===== config.mk =====
export PLATFORM = asap7
export DESIGN_NAME = e203_dtcm_icb2ram_flat
export DESIGN_NICKNAME = d
export VERILOG_FILES = /design/src/rtl/e203_dtcm_icb2ram_pkg.sv /design/src/rtl/e203_dtcm_icb2ram_if.sv /design/src/rtl/e203_dtcm_ls_ctrl.sv /design/src/rtl/e203_dtcm_icb2ram.sv /design/src/flat_wrapper.sv
export SDC_FILE = /design/constraint.sdc
export NUM_CORES = 1
export LEC_CHECK = 0
export BUFFER_PORTS_ARGS = -buffer_cell BUFx2_ASAP7_75t_R
export CAP_MARGIN = 20
export CORE_ASPECT_RATIO = 1.1
export CORE_MARGIN = 0.5
export CORE_UTILIZATION = 47
export CORNER = BC
export CTS_BUF_LIST = BUFx16f_ASAP7_75t_R
export DETAILED_ROUTE_END_ITERATION = 16
export PLACE_DENSITY = 0.79
export RECOVER_POWER = 25
export SLEW_MARGIN = 40
export SYNTH_ARGS = -nofsm -noshare
export SYNTH_HDL_FRONTEND = slang
export SYNTH_SLANG_ARGS = --single-unit

===== constraint.sdc =====
# times in ps, capacitances in fF
create_clock -name clk -period 230 [get_ports clk]
set_clock_uncertainty 20 [all_clocks]
set_input_delay 11.5 -clock clk [delete_from_list [all_inputs] [get_ports clk]]
set_output_delay 11.5 -clock clk [all_outputs]
set_load 3 [all_outputs]

===== src/rtl/e203_dtcm_icb2ram_pkg.sv =====
// Shared widths, FSM encoding and response bookkeeping for the DTCM ICB-to-SRAM bridge.
package e203_dtcm_icb2ram_pkg;

    localparam int unsigned E203_DTCM_RAM_AW = 13;
    localparam int unsigned E203_DTCM_RAM_DW = 32;
    localparam int unsigned E203_DTCM_RAM_MW = 4;
    localparam int unsigned LS_CNT_W         = 8;

    typedef enum logic [1:0] {
        ST_IDLE = 2'd0,
        ST_RSP  = 2'd1,
        ST_HOLD = 2'd2
    } icb_state_t;

    // What the outstanding response must return
    typedef struct packed {
        logic rd;
        logic err;
    } rsp_info_t;

endpackage


===== src/rtl/e203_dtcm_icb2ram_if.sv =====
// ICB command/response channel between a bus master and the DTCM bridge.
interface e203_dtcm_icb2ram_if #(
    parameter int unsigned AW = e203_dtcm_icb2ram_pkg::E203_DTCM_RAM_AW,
    parameter int unsigned DW = e203_dtcm_icb2ram_pkg::E203_DTCM_RAM_DW,
    parameter int unsigned MW = e203_dtcm_icb2ram_pkg::E203_DTCM_RAM_MW
) ();
    logic          icb_cmd_valid;
    logic          icb_cmd_ready;
    logic [AW+2:0] icb_cmd_addr;
    logic          icb_cmd_read;
    logic [DW-1:0] icb_cmd_wdata;
    logic [MW-1:0] icb_cmd_wmask;
    logic          icb_rsp_valid;
    logic          icb_rsp_ready;
    logic [DW-1:0] icb_rsp_rdata;
    logic          icb_rsp_err;

    modport master (
        output icb_cmd_valid, icb_cmd_addr, icb_cmd_read, icb_cmd_wdata, icb_cmd_wmask, icb_rsp_ready,
        input  icb_cmd_ready, icb_rsp_valid, icb_rsp_rdata, icb_rsp_err
    );

    modport slave (
        input  icb_cmd_valid, icb_cmd_addr, icb_cmd_read, icb_cmd_wdata, icb_cmd_wmask, icb_rsp_ready,
        output icb_cmd_ready, icb_rsp_valid, icb_rsp_rdata, icb_rsp_err
    );
endinterface


===== src/rtl/e203_dtcm_ls_ctrl.sv =====
// Idle counter and SRAM light-sleep control with a one-cycle wake-up window.
module e203_dtcm_ls_ctrl import e203_dtcm_icb2ram_pkg::*; #(
    parameter int unsigned LS_IDLE = 16
) (
    input  logic clk,
    input  logic rst_n,
    input  logic st_idle,
    input  logic cmd_valid,
    output logic ram_ls,
    output logic ls_active
);
    localparam logic [LS_CNT_W-1:0] LS_MAX = LS_CNT_W'(LS_IDLE);

    logic [LS_CNT_W-1:0] idle_cnt;
    logic                wake;

    assign ram_ls    = (idle_cnt == LS_MAX);
    assign ls_active = ram_ls | wake;

    // Count quiet idle cycles, saturating at the sleep threshold
    always_ff @(posedge clk or negedge rst_n) begin
        if (!rst_n) begin
            idle_cnt <= '0;
        end else if (st_idle && !cmd_valid) begin
            if (!ram_ls) begin
                idle_cnt <= idle_cnt + LS_CNT_W'(1);
            end
        end else begin
            idle_cnt <= '0;
        end
    end

    // Keep the bus stalled for the cycle in which the SRAM leaves light sleep
    always_ff @(posedge clk or negedge rst_n) begin
        if (!rst_n) begin
            wake <= 1'b0;
        end else begin
            wake <= ram_ls & cmd_valid;
        end
    end
endmodule


===== src/rtl/e203_dtcm_icb2ram.sv =====
// DTCM bridge: ICB commands to single-port SRAM with latency-1 responses and back-pressure hold.
module e203_dtcm_icb2ram import e203_dtcm_icb2ram_pkg::*; #(
    parameter int unsigned AW      = E203_DTCM_RAM_AW,
    parameter int unsigned DW      = E203_DTCM_RAM_DW,
    parameter int unsigned MW      = E203_DTCM_RAM_MW,
    parameter int unsigned LS_IDLE = 16
) (
    input  logic                   clk,
    input  logic                   rst_n,
    e203_dtcm_icb2ram_if.slave     icb,
    output logic                   ram_cs,
    output logic                   ram_we,
    output logic [AW-1:0]          ram_addr,
    output logic [MW-1:0]          ram_wem,
    output logic [DW-1:0]          ram_din,
    input  logic [DW-1:0]          ram_dout,
    output logic                   ram_ls,
    output logic                   ram_ds,
    output logic                   ram_sd
);
    icb_state_t    state;
    icb_state_t    state_nxt;
    rsp_info_t     rsp_info;
    logic [DW-1:0] hold_data;
    logic          ls_active;
    logic          in_range;
    logic          rsp_hs;
    logic          cmd_hs;
    logic          addr_lsb_unused;

    // Byte-offset bits are irrelevant for word-wide SRAM access
    assign addr_lsb_unused = ^icb.icb_cmd_addr[1:0];

    assign in_range          = ~icb.icb_cmd_addr[AW+2];
    assign rsp_hs            = (state != ST_IDLE) & icb.icb_rsp_ready;
    assign icb.icb_cmd_ready = ~ls_active & ((state == ST_IDLE) | rsp_hs);
    assign cmd_hs            = icb.icb_cmd_valid & icb.icb_cmd_ready;

    // SRAM strobes go out in the acceptance cycle so data returns next cycle
    assign ram_cs   = cmd_hs & in_range;
    assign ram_we   = ram_cs & ~icb.icb_cmd_read;
    assign ram_addr = icb.icb_cmd_addr[AW+1:2];
    assign ram_wem  = icb.icb_cmd_wmask;
    assign ram_din  = icb.icb_cmd_wdata;
    assign ram_ds   = 1'b0;
    assign ram_sd   = 1'b0;

    // State register
    always_ff @(posedge clk or negedge rst_n) begin
        if (!rst_n) begin
            state <= ST_IDLE;
        end else begin
            state <= state_nxt;
        end
    end

    // Next state and response outputs
    always_comb begin
        state_nxt         = state;
        icb.icb_rsp_valid = 1'b0;
        icb.icb_rsp_rdata = '0;
        icb.icb_rsp_err   = 1'b0;
        unique case (state)
            ST_IDLE: begin
                if (cmd_hs) state_nxt = ST_RSP;
            end
            ST_RSP: begin
                icb.icb_rsp_valid = 1'b1;
                icb.icb_rsp_rdata = rsp_info.rd ? ram_dout : '0;
                icb.icb_rsp_err   = rsp_info.err;
                if (icb.icb_rsp_ready) state_nxt = cmd_hs ? ST_RSP : ST_IDLE;
                else                   state_nxt = ST_HOLD;
            end
            ST_HOLD: begin
                icb.icb_rsp_valid = 1'b1;
                icb.icb_rsp_rdata = hold_data;
                icb.icb_rsp_err   = rsp_info.err;
                if (icb.icb_rsp_ready) state_nxt = cmd_hs ? ST_RSP : ST_IDLE;
            end
            default: state_nxt = ST_IDLE;
        endcase
    end

    // Remember what kind of response the accepted command needs
    always_ff @(posedge clk or negedge rst_n) begin
        if (!rst_n) begin
            rsp_info <= '0;
        end else if (cmd_hs) begin
            rsp_info <= '{rd: icb.icb_cmd_read & in_range, err: ~in_range};
        end
    end

    // Freeze read data when the master stalls, since ram_dout may move on
    always_ff @(posedge clk or negedge rst_n) begin
        if (!rst_n) begin
            hold_data <= '0;
        end else if ((state == ST_RSP) && !icb.icb_rsp_ready) begin
            hold_data <= rsp_info.rd ? ram_dout : '0;
        end
    end

    e203_dtcm_ls_ctrl #(.LS_IDLE(LS_IDLE)) u_ls_ctrl (
        .clk       (clk),
        .rst_n     (rst_n),
        .st_idle   (state == ST_IDLE),
        .cmd_valid (icb.icb_cmd_valid),
        .ram_ls    (ram_ls),
        .ls_active (ls_active)
    );
endmodule


===== src/flat_wrapper.sv =====
// flat-port wrapper written by rule: the top's interface ports become plain ports
module e203_dtcm_icb2ram_flat import e203_dtcm_icb2ram_pkg::*;
#(
    parameter int unsigned AW      = E203_DTCM_RAM_AW,
    parameter int unsigned DW      = E203_DTCM_RAM_DW,
    parameter int unsigned MW      = E203_DTCM_RAM_MW,
    parameter int unsigned LS_IDLE = 16
)
  (clk, rst_n, ram_cs, ram_we, ram_addr, ram_wem, ram_din, ram_dout, ram_ls, ram_ds, ram_sd, icb_icb_cmd_valid, icb_icb_cmd_addr, icb_icb_cmd_read, icb_icb_cmd_wdata, icb_icb_cmd_wmask, icb_icb_rsp_ready, icb_icb_cmd_ready, icb_icb_rsp_valid, icb_icb_rsp_rdata, icb_icb_rsp_err);
  e203_dtcm_icb2ram_if #(.AW(AW), .DW(DW), .MW(MW)) icb_i ();
  input  logic clk;
  input  logic rst_n;
  output logic ram_cs;
  output logic ram_we;
  output logic [AW-1:0] ram_addr;
  output logic [MW-1:0] ram_wem;
  output logic [DW-1:0] ram_din;
  input  logic [DW-1:0] ram_dout;
  output logic ram_ls;
  output logic ram_ds;
  output logic ram_sd;
  input wire logic [$bits(icb_i.icb_cmd_valid)-1:0] icb_icb_cmd_valid;
  input wire logic [$bits(icb_i.icb_cmd_addr)-1:0] icb_icb_cmd_addr;
  input wire logic [$bits(icb_i.icb_cmd_read)-1:0] icb_icb_cmd_read;
  input wire logic [$bits(icb_i.icb_cmd_wdata)-1:0] icb_icb_cmd_wdata;
  input wire logic [$bits(icb_i.icb_cmd_wmask)-1:0] icb_icb_cmd_wmask;
  input wire logic [$bits(icb_i.icb_rsp_ready)-1:0] icb_icb_rsp_ready;
  output wire logic [$bits(icb_i.icb_cmd_ready)-1:0] icb_icb_cmd_ready;
  output wire logic [$bits(icb_i.icb_rsp_valid)-1:0] icb_icb_rsp_valid;
  output wire logic [$bits(icb_i.icb_rsp_rdata)-1:0] icb_icb_rsp_rdata;
  output wire logic [$bits(icb_i.icb_rsp_err)-1:0] icb_icb_rsp_err;
  assign icb_i.icb_cmd_valid = icb_icb_cmd_valid;
  assign icb_i.icb_cmd_addr = icb_icb_cmd_addr;
  assign icb_i.icb_cmd_read = icb_icb_cmd_read;
  assign icb_i.icb_cmd_wdata = icb_icb_cmd_wdata;
  assign icb_i.icb_cmd_wmask = icb_icb_cmd_wmask;
  assign icb_i.icb_rsp_ready = icb_icb_rsp_ready;
  assign icb_icb_cmd_ready = icb_i.icb_cmd_ready;
  assign icb_icb_rsp_valid = icb_i.icb_rsp_valid;
  assign icb_icb_rsp_rdata = icb_i.icb_rsp_rdata;
  assign icb_icb_rsp_err = icb_i.icb_rsp_err;
  e203_dtcm_icb2ram #(.AW(AW), .DW(DW), .MW(MW), .LS_IDLE(LS_IDLE)) u_core (.clk(clk), .rst_n(rst_n), .icb(icb_i), .ram_cs(ram_cs), .ram_we(ram_we), .ram_addr(ram_addr), .ram_wem(ram_wem), .ram_din(ram_din), .ram_dout(ram_dout), .ram_ls(ram_ls), .ram_ds(ram_ds), .ram_sd(ram_sd));
endmodule

==> results of run 1 <==
-- Yosys cell counts --
| cell | count |
|---|---|
| NAND2x1 | 6 |
| TIEHIx1 | 1 |
| BUFx3 | 5 |
| NOR2x1 | 2 |
| AND2x4 | 1 |
| OR4x2 | 1 |
| OR3x2 | 1 |
| XOR2x2 | 2 |
| AOI21x1 | 1 |
| INVx2 | 1 |
| NOR2x2 | 1 |
| DFFASRHQNx1 | 45 |
| AO21x1 | 1 |
| AND2x2 | 3 |
| OAI21x1 | 66 |
| AND5x2 | 1 |
| INVx1 | 38 |
| BUFx2 | 66 |
| OR3x1 | 66 |
| OR2x2 | 3 |
| NAND3x1 | 1 |
| TIELOx1 | 1 |
| AND4x1 | 1 |
| OA21x2 | 2 |
| OR3x4 | 1 |
| AND3x1 | 8 |
| OR5x1 | 1 |
-- critical path, cell delays in order (launching register included) --
cell,delay (ps)
DFFASRHQNx1,50
INVx2,11
OR2x2,19
BUFx3,25
OR3x1,27
OAI21x1,6
BUFx2,19
-- routing by layer --
metal,global-route usage,vias to the layer above,part of all wire,wire length (um)
M1,-,1261,-,-
M2,0.208,1731,0.33,275
M3,0.214,231,0.52,436
M4,0.0227,120,0.091,76
M5,0.0274,22,0.048,40
M6,0.0100,0,0.0048,4
M7,0,-,0,0
-- logic make-up (layout without fill, tap and decap cells) --
kind of cell	after synthesis	in the layout
buffers and inverters	110	209
AND/OR/NAND/NOR	97	97
AO/OA/AOI/OAI	70	70
flip-flops	45	45
other	2	47
XOR/XNOR	2	2
-- power groups by stage --
stage | logic, uW | registers, uW | clock network [uW]
floorplan | 185 | 300 | 0
global placement | 197 | 303 | 0
detailed placement | 200 | 305 | 0
CTS | 228 | 301 | 316
global route | 243 | 303 | 320
finish | 231 | 300 | 313
-- how the worst max path moves through the flow --
stage	end	slack (ps)	cells past startpoint
after global routing	icb_icb_rsp_rdata[14]	0.3	6
final	icb_icb_rsp_rdata[12]	6	6
after floorplan	u_core.u_ls_ctrl.idle_cnt[7]	35	4
after detailed placement	u_core.hold_data[1]	29	6
after global placement	u_core.u_ls_ctrl.idle_cnt[7]	30	4
after CTS	ram_we	3	5
-- repair_timing --
item | 4_1_cts | 5_1_grt
hold buffers | 74 | 0
setup buffers | 0 | 2
hold endpoints to repair | 81 | 0
endpoints found under the setup margin | 0 | 1
-- layout make-up --
type / count / area [um^2] / area share
sequential: 45 / 17.1 / 0.315
multi-input combinational: 169 / 17.4 / 0.322
clock buffer: 5 / 1.60 / 0.0296
clock inverter: 3 / 0.131 / 0.00243
timing repair buffer: 162 / 12.0 / 0.222
tie: 47 / 2.06 / 0.0380
inverter: 39 / 1.72 / 0.0318
tap: 72 / 2.10 / 0.0388
-- flip-flops by register name, summed over array words and instances (netlist names) --
name	count
u_core.u_ls_ctrl.idle_cnt	8
u_core.state	2
u_core.hold_data	32
u_core.rsp_info	2
u_core.u_ls_ctrl.wake	1
-- through the flow --
stage,setup slack [ps],cell area (um^2)
2_1_floorplan,35.5,43.5
3_3_place_gp,30.1,46.8
3_5_place_dp,29.3,46.8
4_1_cts,3.31,53.9
5_1_grt,0.302,54.1
6_report,6.02,54.1
==> impl_results.md, run 1 <==
* Filler instances at 482
* VDD IR-drop max at roughly 7400 uV
* Clock slew at reported path FFs at 9 ps
* Overflow after GRT at 0
* CORE AREA at 86.6 um^2
* Vias in the first global route at between 3,000 and 4,000
* Post-Syn Area at between 40 and 50 um^2
* Initial Util at 0.480
* Final Max Slew Viols at 0
* Crit. Startpoint: u_core.state[1]
* RSZ-0062 raised after global routing: no
* Worst-Skew Late Latency at 32 ps
* WL per Instance at 1.54 um
* Clock Path Buffers at 2
* Cells after DPL at 458
* Reg2reg end: u_core.u_ls_ctrl.idle_cnt[7]
* CP endpoint kind: output pin
* Crit path kind: register to output pin
* Adder-Cell Fraction of Synth Area at 0
* Diode count at 0
* Post-synthesis sequential area ratio at 0.411
* Seq cells post-synth at 45
* Pwr dens at 15,600 mW/mm^2
* Required time of the worst setup path at approximately 200 ps
* Reg-to-Reg Start: u_core.u_ls_ctrl.idle_cnt[0]
* Final hold vios at 2
* RD Place Congestion at roughly 0.53
* Complex-gate fraction of the synthesized area at 0.195
* MaxCap Viol Count at 0
* Post-synthesis xor/xnor area fraction at 0.00772
* Sequential Power Share at 0.356
* Tmin final at between 200 and 250 ps
* Final HPWL DP at 534 um
* Failing checks: hold timing
* DRT Pass-1 Iters at 2
* Area growth syn-to-layout at 30.2%
* R2R setup slack at 17 ps
* Sw frac at 0.338
* Worst reg2reg path depth at 5
* Die area at 108 um^2
* Yosys top cell by area: DFFASRHQNx1
* Slew margin rel. at 0.535
* Critical Path Source Type: register
* Hold WC Path Type: input pin to async pin
* Syn_area_per_cell at 0.127 um^2
* Final cell count without fillers at 542
* IO Port Bufs at between 70 and 80
* Fin crit share at 0.974
* # setup viols final at 0
* Least-Margin Pin Slew at 149 ps
* Global-route wire length before repair at around 1.4 mm
* Overall Global Routing Usage at 0.0984
* Cell leakage power at about 0.027 uW
* Fin Hold WS at -1.39 ps
* Nets@finish at between 500 and 600
* Die Span Y at 10.9 um
* Simple-Gate Fraction of Synth Area at 0.217
* IO Pins at 178
* Post-synth cell types at 27
* Share of total power in the clock network at 0.370
* Share of layout cells above drive strength 1 at 0.391
* CTS sink cnt at 45
* CTS tree: done
* Vias at around 3,400
* Pint at 559 uW
* CTS H-tree lvls at 2
* Combinational Power Share at 0.274
* F_max at 4460 MHz
* Arr. time, crit path at 192 ps
* Die Span X at 9.97 um
* Fin util at 0.625
* Most common cell after layout, fill and taps aside: BUFx2
* Via density per instance at 6.21
* CTS buffer count at 5
* Root Driver: BUFx16f
* Outcome: finished with violations
* Power, Total at 844 uW
* Total of warnings raised by yosys at 1
* Post-cts sizing count at 0
* Share of the synthesized area in the top cell type at 0.411
* Synth top area cells: DFFASRHQNx1 (41%), OAI21x1 (19%), OR3x1 (14%)
* Std-Cell Rows at 36
* Post-route ant nets at 0
* Final wirelength at approximately 830 um
* Largest net degree at the start of global routing at 47
* Drt first-iter violations at 58
* Final TNS setup at 0 ps
* # DRC at 0
* Most frequent cells in the layout: BUFx2 (149), OR3x1 (66), OAI21x1 (66)
* Mapped Cells at around 330
* Largest family of logic cells by synthesized area: simple AND/OR/NAND/NOR gates
* NetSw at around 290 uW
* Worst-path maximum fanout at 19
Power figures use the tool's default switching activity.
==> run 2: changes to the inputs <==
--- a/config.mk
+++ b/config.mk
@@ -7,14 +7,17 @@
 export LEC_CHECK = 0
 export BUFFER_PORTS_ARGS = -buffer_cell BUFx2_ASAP7_75t_R
 export CAP_MARGIN = 20
+export CELL_PAD_IN_SITES_DETAIL_PLACEMENT = 0
+export CELL_PAD_IN_SITES_GLOBAL_PLACEMENT = 1
 export CORE_ASPECT_RATIO = 1.1
 export CORE_MARGIN = 0.5
-export CORE_UTILIZATION = 47
+export CORE_UTILIZATION = 34
 export CORNER = BC
 export CTS_BUF_LIST = BUFx16f_ASAP7_75t_R
 export DETAILED_ROUTE_END_ITERATION = 16
-export PLACE_DENSITY = 0.79
+export PLACE_DENSITY = 0.78
 export RECOVER_POWER = 25
+export REMOVE_ABC_BUFFERS = 1
 export SLEW_MARGIN = 40
 export SYNTH_ARGS = -nofsm -noshare
 export SYNTH_HDL_FRONTEND = slang
==> run 2 against run 1 <==
The flow still finishes with violations (hold timing). Clock power increased by 2%. Final cell count increased by 2.6%. Hold slack better by 0.34 ps. Fmax down 1.5%. Utilization decreased by 16 points. Sequential power barely moved. Routed wire length increased by 32%.
==> impl_results.md, run 2 (synthesis results as in run 1) <==
* Dpl ws at 27.9 ps
* Hold WC Path Type: input pin to async pin
* Die Span Y at 12.6 um
* Via density per instance at 6.19
* Worst setup margin at about 2.7 ps
* Power, Total at between 800 and 900 uW
* DRT Pass-1 Iters at 3
* # setup viols final at 0
* Cells after DPL at 469
* Outcome: finished with violations
* Global-route wire length before repair at 1.74 mm
* Die Span X at 11.5 um
* Post-route ant nets at 0
* Std-Cell Rows at 42
* IO Port Bufs at 75
* Tmin final at 227 ps
* Dpl cell area at ~47 um^2
* Max FFs per register at 32
* Nets@finish at 561
* Biggest register: u_core.hold_data
* # DRC at 0
* MaxCap Viol Count at 0
* Final wirelength at 1.10 mm
* Register cell area after layout at 17.1 um^2
* Final hold vios at 2
* Vias in the first global route at 3,306
* Multi-input logic area at 17.5 um^2
* Failing checks: hold timing
* Drt first-iter violations at 63
* Worst reg2reg path depth at 5
* CTS H-tree lvls at 2
* Final Cell Area at 55.0 um^2
* Regs by FF count: u_core.hold_data: 32 flops, u_core.u_ls_ctrl.idle_cnt: 8 flops
* Required time of the worst setup path at 199 ps
* Vias at 3,439
* CTS buffer count at 5
* Area growth syn-to-layout at 32.4%
* Arr. time, crit path at 196 ps
* Reg-to-Reg Start: u_core.u_ls_ctrl.idle_cnt[0]
* Fin Hold WS at -1.05 ps
* CP endpoint kind: output pin
* Initial Util at 0.350
* WL per Instance at just under 2 um
* Worst-Skew Late Latency at about 32 ps
* RD Place Congestion at approximately 0.5
* Filler instances at 617
* Final Max Slew Viols at 0
* Slew margin rel. at 0.531
* Critical Path Source Type: register
* Pwr dens at 15,500 mW/mm^2
* CTS tree: done
* R2R setup slack at 24 ps
* Reg2reg end: u_core.u_ls_ctrl.idle_cnt[7]
* IO Pins at between 150 and 200
* Final cell count without fillers at 556
* VDD IR-drop max at 6520 uV
* Cell leakage power at 0.0274 uW
* Overall Global Routing Usage at 0.0936
* Diode count at 0
* Fin crit share at 0.988
* F_max at around 4400 MHz
* Most frequent cells in the layout: BUFx2 (148), OR3x1 (66), OAI21x1 (66)
* CORE AREA at 119 um^2
* Overflow after GRT at 0
* Die area at 145 um^2
* Clock Path Buffers at 2
* Final HPWL DP at 786 um
* Share of layout cells above drive strength 1 at 0.400
* Largest net degree at the start of global routing at 46
* Least-Margin Pin Slew at 150 ps
* Clock slew at reported path FFs at 10 ps
* Crit path kind: register to output pin
* Most common cell after layout, fill and taps aside: BUFx2
* Worst-path maximum fanout at 33
* CTS sink cnt at 45
* Root Driver: BUFx16f
run 2: cell count changes in the layout (fill, tap and decap cells not counted), sizes merged:
cell and change:
BUF +3, INV -1
run 2: worst max path at each step:
stage                                       startpoint                           end  slack, ps
after floorplan                        u_core.state[1]           u_core.hold_data[0]        -42
after global placement    u_core.u_ls_ctrl.idle_cnt[0]  u_core.u_ls_ctrl.idle_cnt[7]         29
after detailed placement  u_core.u_ls_ctrl.idle_cnt[0]  u_core.u_ls_ctrl.idle_cnt[7]         28
after CTS                              u_core.state[1]         icb_icb_rsp_rdata[28]          2
after global routing                   u_core.state[1]         icb_icb_rsp_rdata[10]       -0.1
final                                  u_core.state[1]         icb_icb_rsp_rdata[10]          3
run 2: worst max-delay path, stage by stage, from the launching register on:
cell and delay (ps):
DFFASRHQNx1 45, INVx2 10, OR2x6 21, BUFx12f 16, OR3x1 31, OAI21x1 7
BUFx3 17
run 2: layout make-up:
class | count | share of cell area
clock inverter | 2 | 0.00239
multi-input combinational | 169 | 0.319
timing repair buffer | 165 | 0.226
sequential | 45 | 0.310
inverter | 39 | 0.0313
tap | 84 | 0.0445
clock buffer | 5 | 0.0292
tie | 47 | 0.0374
run 2: repair_timing:
item / CTS / global route
gates resized for setup: 0 / 5
endpoints found under the hold margin: 82 / 0
hold buffers: 75 / 0
pin swaps: 0 / 2
setup buffers: 1 / 4
endpoints found under the setup margin: 1 / 27
run 2: power by group:
group | switching [uW] | internal [uW]
combinational | 133 | 105
clock | 117 | 201
sequential | 39.4 | 258
total | 289 | 564
run 2: layer usage:
metal / up-vias / wire length [um] / GRT usage
M2: 1785 / 393 / 0.204
M1: 1266 / - / -
M3: 201 / 409 / 0.142
M4: 125 / 167 / 0.0667
M7: - / 0 / 0
M6: 6 / 58 / 0.0554
M5: 56 / 68 / 0.0263
run 2: per-stage QoR:
step                 util  hold WS, ps  setup TNS, ps
detailed placement  0.397         2.35              0
global route        0.463         3.07         -0.208
finish              0.463        -1.05              0
global placement    0.397         2.30              0
CTS                 0.458         2.40              0
floorplan               -        -25.4          -1620
